==> config.mk <==
export PLATFORM = asap7
export DESIGN_NAME = ram_port_arbiter
export DESIGN_NICKNAME = d
export VERILOG_FILES = /design/src/rtl/ram_port_arbiter_pkg.sv /design/src/rtl/ram_port_arbiter_rr_arb2.sv /design/src/rtl/ram_port_arbiter.sv
export SDC_FILE = /design/constraint.sdc
export NUM_CORES = 1
export LEC_CHECK = 0
export ABC_AREA = 1
export BUFFER_PORTS_ARGS = -buffer_cell BUFx2_ASAP7_75t_R
export CAP_MARGIN = 20
export CELL_PAD_IN_SITES_DETAIL_PLACEMENT = 0
export CELL_PAD_IN_SITES_GLOBAL_PLACEMENT = 1
export CORE_MARGIN = 2
export CORE_UTILIZATION = 30
export CORNER = TC
export CTS_CLUSTER_SIZE = 8
export DETAILED_ROUTE_END_ITERATION = 6
export GPL_TIMING_DRIVEN = 0
export PLACE_DENSITY = 0.87
export REMOVE_ABC_BUFFERS = 1
export SLEW_MARGIN = 0
export SYNTH_ARGS = -nofsm -noshare
export SYNTH_HDL_FRONTEND = slang
export SYNTH_HIERARCHICAL = 1
export SYNTH_MINIMUM_KEEP_SIZE = 0
export SYNTH_SLANG_ARGS = --single-unit
export TNS_END_PERCENT = 1
==> constraint.sdc <==
# times in ps, capacitances in fF
create_clock -name clk -period 670 [get_ports clk]
set_clock_uncertainty 10 [all_clocks]
set_input_delay 67 -clock clk [delete_from_list [all_inputs] [get_ports clk]]
set_output_delay 67 -clock clk [all_outputs]
set_load 0.5 [all_outputs]
==> src/rtl/ram_port_arbiter_pkg.sv <==
// rtl/ram_port_arbiter_pkg.sv - shared constants and helpers for the RAM port arbiter
//
// Purpose : default RAM geometry, owner encoding for the two requesters,
//           the response tag record and the two-way round-robin pick rule.
// Ports   : none (package).
package ram_port_arbiter_pkg;

  localparam int DEF_ADDR_W = 6;
  localparam int DEF_DATA_W = 8;

  // Owner encoding; also used as the bit index into 2-bit request vectors.
  localparam logic OWN_A = 1'b0;
  localparam logic OWN_B = 1'b1;

  // Registered record of a read grant, used to steer the returning data.
  typedef struct packed {
    logic vld;
    logic own;
  } rsp_tag_t;

  // Winner of a two-way round robin. The result is meaningful only when
  // req is nonzero; on contention the requester that did not win last goes.
  function automatic logic rr_pick(input logic [1:0] req, input logic last);
    logic pick;
    if (req == 2'b11) begin
      pick = ~last;
    end else if (req[OWN_B]) begin
      pick = OWN_B;
    end else begin
      pick = OWN_A;
    end
    return pick;
  endfunction

endpackage

==> src/rtl/ram_port_arbiter_rr_arb2.sv <==
// rtl/ram_port_arbiter_rr_arb2.sv - two-input round-robin picker with last-granted register
//
// Purpose : picks one of two requesters each cycle; the pick is exposed
//           before gating so the caller can inspect the candidate (e.g. for
//           a hazard check) and then veto the grant through en_i.
// Ports   : clk, rst         - clock, synchronous active-high reset
//           req_i[1:0]       - request per owner (index = owner code)
//           en_i             - allow a grant this cycle
//           pick_vld_o       - at least one request present
//           pick_o           - candidate owner (valid with pick_vld_o)
//           gnt_o[1:0]       - one-hot grant, zero when en_i is low
module ram_port_arbiter_rr_arb2
  import ram_port_arbiter_pkg::*;
(
  input  logic       clk,
  input  logic       rst,
  input  logic [1:0] req_i,
  input  logic       en_i,
  output logic       pick_vld_o,
  output logic       pick_o,
  output logic [1:0] gnt_o
);

  logic last_q;
  logic last_d;

  always_comb begin
    pick_vld_o = |req_i;
    pick_o     = rr_pick(req_i, last_q);
    gnt_o      = 2'b00;
    last_d     = last_q;
    // The pointer only moves on an actual grant, so a vetoed candidate
    // keeps its turn for the retry.
    if (en_i && pick_vld_o) begin
      gnt_o[pick_o] = 1'b1;
      last_d        = pick_o;
    end
  end

  always_ff @(posedge clk) begin
    if (rst) begin
      last_q <= OWN_B;  // A wins the first contention after reset
    end else begin
      last_q <= last_d;
    end
  end

endmodule

==> src/rtl/ram_port_arbiter.sv <==
// rtl/ram_port_arbiter.sv - shares a 64x8 dual-port RAM between requesters A and B
//
// Purpose : routes writes to the RAM write port and reads to the RAM read
//           port, round-robin on each port, stalls a read whose address
//           matches the write granted in the same cycle, and returns read
//           data to its owner one cycle after the grant.
// Ports   : clk, rst                              - clock, sync active-high reset
//           a_req/a_wr/a_addr/a_wdata             - requester A operation
//           a_gnt                                 - A accepted (combinational)
//           a_rvalid/a_rdata                      - A read response
//           b_*                                   - same set for requester B
//           ram_we_en/ram_we_addr/ram_din         - RAM write port
//           ram_rd_en/ram_re_addr                 - RAM read port
//           ram_dout                              - RAM read data (1-cycle latency)
module ram_port_arbiter
  import ram_port_arbiter_pkg::*;
#(
  parameter int ADDR_W = DEF_ADDR_W,
  parameter int DATA_W = DEF_DATA_W
) (
  input  logic              clk,
  input  logic              rst,

  input  logic              a_req,
  input  logic              a_wr,
  input  logic [ADDR_W-1:0] a_addr,
  input  logic [DATA_W-1:0] a_wdata,
  output logic              a_gnt,
  output logic              a_rvalid,
  output logic [DATA_W-1:0] a_rdata,

  input  logic              b_req,
  input  logic              b_wr,
  input  logic [ADDR_W-1:0] b_addr,
  input  logic [DATA_W-1:0] b_wdata,
  output logic              b_gnt,
  output logic              b_rvalid,
  output logic [DATA_W-1:0] b_rdata,

  output logic              ram_we_en,
  output logic [ADDR_W-1:0] ram_we_addr,
  output logic [DATA_W-1:0] ram_din,
  output logic              ram_rd_en,
  output logic [ADDR_W-1:0] ram_re_addr,
  input  logic [DATA_W-1:0] ram_dout
);

  logic [1:0] wr_req;
  logic [1:0] rd_req;
  logic       wr_pick_vld;
  logic       wr_pick;
  logic [1:0] wr_gnt;
  logic       rd_pick_vld;
  logic       rd_pick;
  logic [1:0] rd_gnt;
  logic       rd_en;
  logic       hazard;

  rsp_tag_t   tag_q;
  rsp_tag_t   tag_d;

  // Request classes, indexed by owner code.
  always_comb begin
    wr_req        = 2'b00;
    rd_req        = 2'b00;
    wr_req[OWN_A] = a_req & a_wr;
    wr_req[OWN_B] = b_req & b_wr;
    rd_req[OWN_A] = a_req & ~a_wr;
    rd_req[OWN_B] = b_req & ~b_wr;
  end

  ram_port_arbiter_rr_arb2 u_wr_rr_arb2 (
    .clk        (clk),
    .rst        (rst),
    .req_i      (wr_req),
    .en_i       (~rst),
    .pick_vld_o (wr_pick_vld),
    .pick_o     (wr_pick),
    .gnt_o      (wr_gnt)
  );

  ram_port_arbiter_rr_arb2 u_rd_rr_arb2 (
    .clk        (clk),
    .rst        (rst),
    .req_i      (rd_req),
    .en_i       (rd_en),
    .pick_vld_o (rd_pick_vld),
    .pick_o     (rd_pick),
    .gnt_o      (rd_gnt)
  );

  // Write port mux: the address/data follow the write candidate; they are
  // only meaningful while ram_we_en is high.
  always_comb begin
    ram_we_en   = |wr_gnt;
    ram_we_addr = (wr_pick == OWN_B) ? b_addr : a_addr;
    ram_din     = (wr_pick == OWN_B) ? b_wdata : a_wdata;
  end

  // Read port mux plus read-during-write hazard. The read candidate is
  // vetoed when it targets the address being written this cycle, so the
  // retry next cycle returns the freshly written value. The write side does
  // not depend on the read side, so there is no combinational loop.
  always_comb begin
    ram_re_addr = (rd_pick == OWN_B) ? b_addr : a_addr;
    hazard      = ram_we_en & rd_pick_vld & (ram_re_addr == ram_we_addr);
    rd_en       = ~rst & ~hazard;
    ram_rd_en   = |rd_gnt;
  end

  // A requester has only one pending op, so at most one of these is set.
  always_comb begin
    a_gnt = wr_gnt[OWN_A] | rd_gnt[OWN_A];
    b_gnt = wr_gnt[OWN_B] | rd_gnt[OWN_B];
  end

  // Response tag: remembers who owns the read the RAM is serving.
  always_comb begin
    tag_d.vld = ram_rd_en;
    tag_d.own = rd_pick;
  end

  always_ff @(posedge clk) begin
    if (rst) begin
      tag_q <= '0;
    end else begin
      tag_q <= tag_d;
    end
  end

  // Steering of returned data; the rst term suppresses a response that was
  // in flight when reset arrived.
  always_comb begin
    a_rvalid = tag_q.vld & (tag_q.own == OWN_A) & ~rst;
    b_rvalid = tag_q.vld & (tag_q.own == OWN_B) & ~rst;
    a_rdata  = a_rvalid ? ram_dout : '0;
    b_rdata  = b_rvalid ? ram_dout : '0;
  end

endmodule
Word level (Yosys, flattened, before mapping)

Cells that the tools add are included.

Register bits after elaboration: 4
Input port bits: 42
Output and inout port bits: 42
Word-level logic and storage cells: 54

$lt $le $gt $ge: 4
Equal/unequal tests: 3
Multiplexer cells: 15
Bitwise operators: 20
Reductions and logical operators: 8

Operators by type and width:

| operator                                                  | number |
|---|---|
| two-way mux 8 bit                                         | 3 |
| two-way mux 6 bit                                         | 2 |
| bitwise AND 1 bit                                         | 11 |
| OR reduction 2 bit                                        | 4 |
| inverter 1 bit                                            | 7 |
| == test 6 bit                                             | 1 |
| two-way mux 1 bit                                         | 6 |
| == test 2 bit (second input constant)                     | 2 |
| logical AND 1 bit                                         | 4 |
| < comparator 1 x 2 -> 1 bit (second input constant)       | 2 |
| two-way mux 2 bit                                         | 2 |
| demux 1 bit (select 1 bit)                                | 2 |
| greater-or-equal comparator 1 bit (second input constant) | 2 |
| bitwise OR 1 bit                                          | 2 |

Longest topological paths before layout

Gate-level depths: netlist of run 1.

Word-level depth: 16
Gate-level depth with buffers: 16
Gate-level depth less buffers: 16

Cells and area by module

Netlist of run 1, hierarchy kept.

Modules (own cells, without submodules):

| module                   | instances | cells an instance | area an instance (um^2) | sequential area each (um^2) |
|---|---|---|---|---|
| ram_port_arbiter         | 1         | 107               | 10.760                  | 0.583 |
| ram_port_arbiter_rr_arb2 | 2         | 11                | 1.268                   | 0.292 |

Worst setup path before layout of run 1

OpenSTA, ideal clock, no wires.

Path kind: input to output
Start: input b_req
End: output ram_rd_en
Arrival: 331.3 ps
Data required time: 593.0 ps
Setup slack: 261.7 ps
Stages on the path: 15
Buffers on the path: 0
Cells stage by stage: INVx1 NOR2x1 INVx2 AOI21x1 INVx1 NAND2x1 NAND2x2 XNOR2x1 NAND2x1 NOR2x1 AOI21x1 OAI21x1 NOR2x1 INVx1 NAND2x1

Elaborated cells between the ends (all ways): 33
Those cells by class: order compare: 4; eq/ne: 3; mux: 12; bitwise: 6; reduce/logical: 8

RTL lines:

| what                                               | RTL line                                               | text |
|---|---|---|
| from (decl)                                        | ram_port_arbiter.sv:32                                 | `input logic b_req,` |
| bitwise AND 1 bit (*)                              | ram_port_arbiter.sv:69                                 | `rd_req[OWN_B] = b_req & ~b_wr;` |
| net rd_req[1]                                      | ram_port_arbiter.sv:49                                 | `logic [1:0] rd_req;` |
| == test 2 bit or two-way mux 1 bit (tied branches) | ram_port_arbiter_pkg.sv:25, ram_port_arbiter_pkg.sv:27 |  |
| two-way mux 1 bit (*)                              | ram_port_arbiter_pkg.sv:25                             | `if (req == 2'b11) begin` |
| net rd_pick                                        | ram_port_arbiter.sv:54                                 | `logic rd_pick;` |
| two-way mux 6 bit (*)                              | ram_port_arbiter.sv:105                                | `ram_re_addr = (rd_pick == OWN_B) ? b_addr : a_addr;` |
| net ram_re_addr[0]                                 | ram_port_arbiter.sv:44                                 | `output logic [ADDR_W-1:0] ram_re_addr,` |
| == test 6 bit (*)                                  | ram_port_arbiter.sv:106                                | `hazard = ram_we_en & rd_pick_vld & (ram_re_addr == ram_we_addr);` |
| bitwise AND 1 bit (*)                              | ram_port_arbiter.sv:106                                |  |
| inverter 1 bit (*)                                 | ram_port_arbiter.sv:107                                | `rd_en = ~rst & ~hazard;` |
| bitwise AND 1 bit (*)                              | ram_port_arbiter.sv:107                                |  |
| net rd_en                                          | ram_port_arbiter.sv:56                                 | `logic rd_en;` |
| logical AND 1 bit (*)                              | ram_port_arbiter_rr_arb2.sv:34                         | `if (en_i && pick_vld_o) begin` |
| two-way mux 2 bit (*)                              | ram_port_arbiter_rr_arb2.sv:34                         |  |
| net rd_gnt[0]                                      | ram_port_arbiter.sv:55                                 | `logic [1:0] rd_gnt;` |
| OR reduction 2 bit (*)                             | ram_port_arbiter.sv:108                                | `ram_rd_en = \|rd_gnt;` |
| to (decl)                                          | ram_port_arbiter.sv:43                                 | `output logic ram_rd_en,` |

Mark *: on every way through the listed nets, which the timed path passes. The rest lies on a longest branch.

Worst setup path in the final report of run 1

Start: input b_req
End: output ram_rd_en

Elaborated cells between the ends (all ways): 33
Those cells by class: order compare: 4; eq/ne: 3; mux: 12; bitwise: 6; reduce/logical: 8

RTL lines:

| what                                               | RTL line |
|---|---|
| bitwise AND 1 bit (*)                              | ram_port_arbiter.sv:69 |
| net rd_req[1]                                      | ram_port_arbiter.sv:49 |
| == test 2 bit or two-way mux 1 bit (tied branches) | ram_port_arbiter_pkg.sv:25, ram_port_arbiter_pkg.sv:27 |
| two-way mux 1 bit (*)                              | ram_port_arbiter_pkg.sv:25 |
| net rd_pick                                        | ram_port_arbiter.sv:54 |
| two-way mux 6 bit (*)                              | ram_port_arbiter.sv:105 |
| == test 6 bit (*)                                  | ram_port_arbiter.sv:106 |
| bitwise AND 1 bit (*)                              | ram_port_arbiter.sv:106 |
| inverter 1 bit (*)                                 | ram_port_arbiter.sv:107 |
| bitwise AND 1 bit (*)                              | ram_port_arbiter.sv:107 |
| net rd_en                                          | ram_port_arbiter.sv:56 |
| logical AND 1 bit (*)                              | ram_port_arbiter_rr_arb2.sv:34 |
| two-way mux 2 bit (*)                              | ram_port_arbiter_rr_arb2.sv:34 |
| net rd_gnt[0]                                      | ram_port_arbiter.sv:55 |
| OR reduction 2 bit (*)                             | ram_port_arbiter.sv:108 |

Marks and branches as above.

==> impl_metrics.ini, run 1 <==
[cells_and_area]
multi_input_area_um2 = 10.1
final_nets = 254
n_fill_cell = 263
fin_util_pct = 49.5
seq_area_um2 = 1.17
diodes = 0
layout-drive-gt1-share_pct = 62.9
final_common_cell = BUFx2
syn2layout_area_growth_pct = 52.1
final_cell_mix = BUFx2, AND2x2, NAND2x1, INVx1, OAI21x1

[routing]
ant_nets = 0
drc = 0
drt-wirelength-per-cell_um = 1.62
viasPerCell = 4.85
routed_wl_um = 414
first_pass_iters = 2
wl_m3_um = 135
vias = 1242
wl_m2_um = 153
dr_wl_m4_um = 95
detail_route.iter0.violations = 10

[outcome]
status = finished, final reports clean

[die]
core_um2 = 40.6
die_w_um = 10.6
top_level_ports = 84
start_util_pct = 32.6
fp.dieH_um = 10.6
die-area_um2 = 113
rows = 23

[clocking]
ctsResizeCount = 0
cts_tree = built
clkTransAtPathRegs_ps = 10
cts_sinks = 4
cts_buffers = 3
clockBufferDepth = 2
clock-root-buffer = BUFx2
worstSkewPairLatency_ps = 34
cts_setup_buffers = 0
h-tree-depth = 1
postCtsHoldBufs = 0

[global_route]
grt-ovfl-total = 0
grt_first_pass_wirelength_um = 627
grt_use_total_pct = 4.36
grt_pass1_vias = 1281
grt_max_degree = 15

[job]
cap_violations = 0

[yosys]
synth_area_um2 = 13.2
ys_warn_count = 34
postSynthCellCount = 128
postSynthAreaPerCell_um2 = 0.103

[power]
power_density_nw_per_um2 = 2040
peakVddDrop_v = 0.000656
p_clk_share_pct = 18.0
pwr-share-comb_pct = 62.9
seqPwrFrac_pct = 19.1
leakage_nw = 18.5
swShare_pct = 38.1
total_power_mw = 0.0409
power.internal_mw = 0.0253
switchingPower_mw = 0.0156

[timing]
worst_slew_pin_slew_ps = 143
slew_headroom_pct = 55.3
drv_slew = 0
grt_setup_unrepaired = no
period_needed_ps = 523
period_share_pct = 78.1
hold_viol = 0
fmax_mhz = 1910
setup_violations = 0
totalNegativeSetupSlack_ps = 0

[critical_path]
start_kind = primary input
cp_max_fo = 13
path_class = primary input to output port
crit_path_end_kind = output port
cp.arrival_ps = 446
reg2reg_depth = 14
reg2reg_from = u_rd_rr_arb2/last_q
cp-startpoint = b_req
crit_required_ps = 593

[placement]
io_buffers = 83
hpwl_um = 392
routabilityCongestion = 0.545

[worst_hold_path]
min_path_cells = 2
hold_path_class = primary input to register
min_from = rst
## power by group through the flow
stage	sequential (mW)	combinational [mW]	clock, mW
detailed placement	0.00797	0.0262	0
CTS	0.00783	0.0262	0.00751
finish	0.00783	0.0257	0.00737
global placement	0.00797	0.0257	0
floorplan	0.00796	0.0149	0
global route	0.00785	0.0274	0.00783
## final cells by class
class                      count  area share (%)
clock buffer                   3            1.09
inverter                      21            5.22
multi-input combinational     98            50.1
sequential                     4            5.81
tap                           46            6.68
timing repair buffer          84            31.1
## stage by stage
step	cell area, um^2	hold WS [ps]	instances	setup slack [ps]
final	20.1	45.9	256	147
after floorplan	12.3	54.4	123	209
after global routing	20.1	46.5	256	121
after CTS	20.1	46.0	256	144
after global placement	19.7	60.7	252	140
after detailed placement	19.9	60.5	253	145
## metal layers
| layer | GRT usage [%] | share of wire (%) |
|---|---|---|
| M2 | 8.09 | 37 |
| M3 | 6.63 | 33 |
| M4 | 4.83 | 23 |
| M5 | 2.35 | 7.2 |
| M6 | 0 | 0 |
| M7 | 0 | 0 |
## state kept, by name, indices dropped and copies added, names as in the netlist
name	flops
tag_q	2
u_wr_rr_arb2/last_q	1
u_rd_rr_arb2/last_q	1
## critical path, cell delays in order
cell     delay, ps
BUFx2           15
INVx1            9
NOR2x1          18
INVx2           11
AOI21x1         68
INVx1           44
NAND2x1         29
NAND2x2         14
XNOR2x1         23
NAND2x1         15
NOR2x1          13
AOI21x1         23
OAI21x1         22
NOR2x1          14
INVx1           17
NAND2x1         19
BUFx2           21
## path summary, 6_finish.rpt
| kind | slack (ps) | endpoint |
|---|---|---|
| setup / recovery | 147 | ram_rd_en |
| hold / removal | 46 | tag_q[0] |
| setup reg to reg | 254 | tag_q[1] |
| hold reg to reg | 61 | u_rd_rr_arb2/last_q |
(Power assumes the default switching activity.)
==> run 2, diff against run 1 <==
Settings changed: CORE_UTILIZATION 30 to 25, PLACE_DENSITY 0.87 to 0.78.
Clock period 670 ps to 445 ps, I/O delays scaled along.
==> run 2 against run 1 <==
  * Critical path depth shrank 1
  * Flip-flop and latch count unchanged
  * Worst hold slack got worse by 21 ps
  * Combinational power up 54%
  * Sequential share of layout area shrank 0.12 points
  * Largest power group unchanged
==> impl_metrics.ini, run 2 (synthesized netlist as in run 1, its figures left out) <==
[timing]
grt_setup_unrepaired = no
drv_slew = 0
hold_ws_ps = 24.7
slew_headroom_pct = 81.7
setup_violations = 0
worst_slew_pin_slew_ps = 58.7
worst_slack_ps = 29.7
fmax_mhz = 2410
totalNegativeSetupSlack_ps = 0
hold_viol = 0
period_share_pct = 93.3
period_needed_ps = 415

[critical_path]
cp.arrival_ps = 361
crit_path_end = ram_rd_en
cp.depth = 16
reg2reg_depth = 16
crit_path_end_kind = output port
reg2reg_from = u_wr_rr_arb2/last_q
crit_buf_inv = 6
critPathMostFrequentCell = INVx1
path_class = register to output port
critPathTopFamily = buffers and inverters
critical-path-max-stage-delay_ps = 46
start_kind = register
reg2reg_slack_ps = 95
crit_path_top_delay_cell = DFFHQNx1
crit_required_ps = 391
cp-startpoint = u_wr_rr_arb2/last_q
crit_chain = INVx1, AOI21x1, BUFx3, NAND2x2, INVx2, INVx1, NAND2x1, AND2x2, OAI21x1, NOR2x1, AOI21x1, OAI21x1, NOR2x1, INVx1, NAND2x1, BUFx2
r2r_end = tag_q[1]
cp_max_fo = 7

[clocking]
clockBufferDepth = 2
cts_sinks = 4
postCtsHoldBufs = 0
cts_tree = built
cts_buffers = 3
h-tree-depth = 1
ctsResizeCount = 0
clkTransAtPathRegs_ps = 9
worstSkewPairLatency_ps = 34
clock-root-buffer = BUFx2

[routing]
vias = 1272
routed_wl_um = 425
ant_nets = 0
drt-wirelength-per-cell_um = 1.61
drc = 0
detail_route.iter0.violations = 9
first_pass_iters = 2
viasPerCell = 4.82

[die]
top_level_ports = 84
fp.dieH_um = 11.3
die-area_um2 = 127
die_w_um = 11.3
core_um2 = 50.4
rows = 26
start_util_pct = 26.2

[global_route]
grt-ovfl-total = 0
grt_first_pass_wirelength_um = 637
grt_use_total_pct = 4.02
grt_max_degree = 15
grt_pass1_vias = 1297

[power]
peakVddDrop_v = 0.000523
leakage_nw = 18.9
power_density_nw_per_um2 = 3030

[placement]
pre_cts_ws_ps = -35.5
routabilityCongestion = 0.519
hpwl_um = 402
io_buffers = 83

[outcome]
status = finished, final reports clean

[cells_and_area]
final_nets = 256
diodes = 0
reg_top3 = tag_q x2, u_rd_rr_arb2/last_q x1, u_wr_rr_arb2/last_q x1
final_common_cell = BUFx2
regMostFlops = tag_q
largest_register_ffs = 2
syn2layout_area_growth_pct = 55.2
layout-drive-gt1-share_pct = 63.2
final_cell_mix = BUFx2, AND2x2, NAND2x1, INVx1, OAI21x1

[worst_hold_path]
hold_path_class = primary input to register
min_from = rst

[job]
cap_violations = 0
run 2: cell count changes in the layout (fill, tap and decap cells not counted):
| cell | change |
|---|---|
| BUFx6f | +1 |
| BUFx3 | +1 |
run 2: worst min path at each step:
stage                          endpoint  slack (ps)  cells past startpoint
global route                   tag_q[0]          24                      2
CTS                            tag_q[0]          24                      2
finish                         tag_q[0]          25                      2
global placement    u_wr_rr_arb2/last_q          60                      3
detailed placement  u_wr_rr_arb2/last_q          61                      3
floorplan                      tag_q[0]          32                      1
run 2: layer usage:
metal  GRT usage, %  routed length, um  part of all wire [%]  vias to the layer above
M7                0                  0                     0                        -
M6                0                  0                     0                        0
M5             1.42                 21                   4.9                        0
M4             5.20                107                    25                       25
M3             6.47                143                    34                      104
M2             7.05                153                    36                      595
M1                -                  -                     -                      548
run 2: timing repair:
action,CTS,global route
hold endpoints to repair,0,0
setup buffers,2,0
setup endpoints to repair,3,0
run 2: per-stage QoR:
stage	total power, mW	utilization (%)	cell area [um^2]	std cells
global route	0.0652	40.7	20.5	264
floorplan	0.0345	-	12.3	123
finish	0.0621	40.7	20.5	264
CTS	0.0630	40.7	20.5	264
global placement	0.0508	39.4	19.8	258
detailed placement	0.0514	39.8	20.0	259
run 2: area by class of cell:
type	count	area, um^2
inverters	21	1.05
clock buffers	3	0.219
multi-input cells	98	10.1
repair buffers	86	6.49
flip-flops and latches	4	1.17
well taps	52	1.52
fillers	292	29.9
run 2: power breakdown:
group | switching (mW) | internal, mW | total (mW)
sequential | 0.000201 | 0.0116 | 0.0118
combinational | 0.0192 | 0.0203 | 0.0395
clock | 0.00404 | 0.00677 | 0.0108
total | 0.0234 | 0.0387 | 0.0621
==> run 3, diff against run 2 <==
--- a/config.mk
+++ b/config.mk
@@ -25,3 +25,2 @@
 export SYNTH_MINIMUM_KEEP_SIZE = 0
 export SYNTH_SLANG_ARGS = --single-unit
-export TNS_END_PERCENT = 1
==> constraint.sdc (replaced) <==
# times in ps, capacitances in fF
create_clock -name clk -period 445 [get_ports clk]
set_clock_uncertainty 10 [all_clocks]
set_input_delay 111.25 -clock clk [delete_from_list [all_inputs] [get_ports clk]]
set_output_delay 111.25 -clock clk [all_outputs]
set_load 0.5 [all_outputs]
==> run 3 against run 2 <==
  * The run now ends with negative setup slack unresolved
  * Core utilization up 4.7 points
  * Maximum frequency is 18% lower
  * Global-route usage increased by 0.30 points
  * Worst setup slack lost 94 ps
  * Routed wire length is 4.5% higher
  * Count of clock-buffer cells in the layout is the same
==> impl_metrics.ini, run 3 (synthesized netlist as in run 1, its figures left out) <==
[critical_path]
reg2reg_depth = 16
crit_required_ps = 324
reg2reg_from = u_wr_rr_arb2/last_q
crit_path_end_kind = output port
reg2reg_slack_ps = 113
start_kind = primary input
cp.arrival_ps = 388
cp-startpoint = b_wr
r2r_end = tag_q[1]
cp_max_fo = 5
path_class = primary input to output port

[timing]
fmax_mhz = 1960
grt_setup_unrepaired = yes
period_share_pct = 114
drv_slew = 0
hold_viol = 0
slew_headroom_pct = 81.7
worst_slack_ps = -64.3
setup_violations = 3
period_needed_ps = 509
worst_slew_pin_slew_ps = 58.7

[power]
seqPwrFrac_pct = 17.2
power_density_nw_per_um2 = 3000
power.internal_mw = 0.0437
switchingPower_mw = 0.0247
pwr-share-comb_pct = 67.0
peakVddDrop_v = 0.000522
leakage_nw = 22.9
p_clk_share_pct = 15.8
swShare_pct = 36.1

[clocking]
clkTransAtPathRegs_ps = 9
h-tree-depth = 1
cts_tree = built
clockBufferDepth = 2
worstSkewPairLatency_ps = 34
cts_sinks = 4
clock-root-buffer = BUFx2
cts_buffers = 3

[cells_and_area]
post-route-cell-area_um2 = 22.9
final_nets = 273
diodes = 0
final_cell_mix = BUFx2, AND2x2, NAND2x1, BUFx3
syn2layout_area_growth_pct = 73.1
regMostFlops = tag_q
n_fill_cell = 291
reg_top3 = tag_q x2, u_rd_rr_arb2/last_q x1, u_wr_rr_arb2/last_q x1
layout-drive-gt1-share_pct = 69.0
final_common_cell = BUFx2
largest_register_ffs = 2

[placement]
routabilityCongestion = 0.519
hpwl_um = 402
pre_cts_ws_ps = -169
io_buffers = 83
placed_area_um2 = 20.0

[outcome]
violations = negative setup slack
status = finished, violations left

[routing]
viasPerCell = 4.74
drc = 0
ant_nets = 0
drt-wirelength-per-cell_um = 1.58
routed_wl_um = 444
vias = 1331
first_pass_iters = 3
detail_route.iter0.violations = 10

[die]
die_w_um = 11.3
die-area_um2 = 127
start_util_pct = 26.2
core_um2 = 50.4
rows = 26
fp.dieH_um = 11.3
top_level_ports = 84

[global_route]
grt_use_total_pct = 4.31
grt_pass1_vias = 1409
grt_first_pass_wirelength_um = 689
grt_max_degree = 10
grt-ovfl-total = 0

[worst_hold_path]
min_from = u_wr_rr_arb2/last_q
min_path_cells = 3
holdPathEnd = u_wr_rr_arb2/last_q
hold_path_class = register to register

[job]
cap_violations = 0
[run 3: cell types whose count changed in the layout (fill, tap and decap cells not counted)]
cell,change
AND2x2,-2
AND2x4,+2
BUFx12f,+2
BUFx2,-6
BUFx3,+17
BUFx4,+1
BUFx6f,+3
INVx1,-7
INVx2,+7
INVx6,-1
INVx8,+1
[run 3: layout make-up]
type / instances / area (um^2) / share of cell area [%]
multi-input cells: 98 / 10.2 / 44.5
flip-flops and latches: 4 / 1.17 / 5.10
inverters: 21 / 1.18 / 5.17
clock buffers: 3 / 0.219 / 0.957
repair buffers: 103 / 8.60 / 37.6
well taps: 52 / 1.52 / 6.63
[run 3: power by group through the flow]
stage	sequential [mW]	clock, mW	combinational [mW]
floorplan	0.0120	0	0.0225
global placement	0.0120	0	0.0388
CTS	0.0118	0.0110	0.0466
finish	0.0118	0.0108	0.0459
detailed placement	0.0120	0	0.0394
global route	0.0118	0.0117	0.0484
[run 3: worst max path at each step]
stage / slack, ps / cells after the start / endpoint
final: -64 / 16 / ram_rd_en
after global routing: -82 / 17 / ram_rd_en
after CTS: -65 / 17 / ram_rd_en
after detailed placement: -169 / 17 / ram_rd_en
after global placement: -178 / 15 / ram_rd_en
after floorplan: -105 / 13 / ram_rd_en
[run 3: timing repair]
| action | in CTS | in global routing |
|---|---|---|
| resized for setup | 31 | 0 |
| pin swaps | 17 | 3 |
| cloned | 2 | 0 |
| endpoints found under the setup margin | 6 | 3 |
| setup buffers | 17 | 0 |
| hold buffers | 0 | 0 |
[run 3: metrics by stage]
step | util, % | hold WS (ps) | power, mW | std cells | setup TNS (ps)
2_1_floorplan | - | 57.6 | 0.0345 | 123 | -326
3_3_place_gp | 39.4 | 60.4 | 0.0508 | 258 | -1002
3_5_place_dp | 39.8 | 60.7 | 0.0514 | 259 | -623
4_1_cts | 45.3 | 60.6 | 0.0694 | 281 | -183
5_1_grt | 45.3 | 64.4 | 0.0719 | 281 | -224
6_report | 45.3 | 60.5 | 0.0685 | 281 | -176
[run 3: critical path, cell delays in order]
cell	delay [ps]
BUFx12f	12
AND2x4	18
INVx2	7
AOI21x1	22
BUFx10	32
INVx8	9
NAND2x2	12
NAND2x2	10
XOR2x2	34
NOR3x1	16
AOI21x1	23
OAI21x1	20
NOR2x1	15
INVx2	11
NAND2x1	13
BUFx3	19
[run 3: routing by layer]
metal / wire length (um) / part of all wire, % / GRT usage (%)
M2: 157 / 35 / 7.76
M3: 154 / 35 / 7.16
M4: 111 / 25 / 5.20
M5: 21 / 4.7 / 1.42
M6: 0 / 0 / 0
M7: 0 / 0 / 0
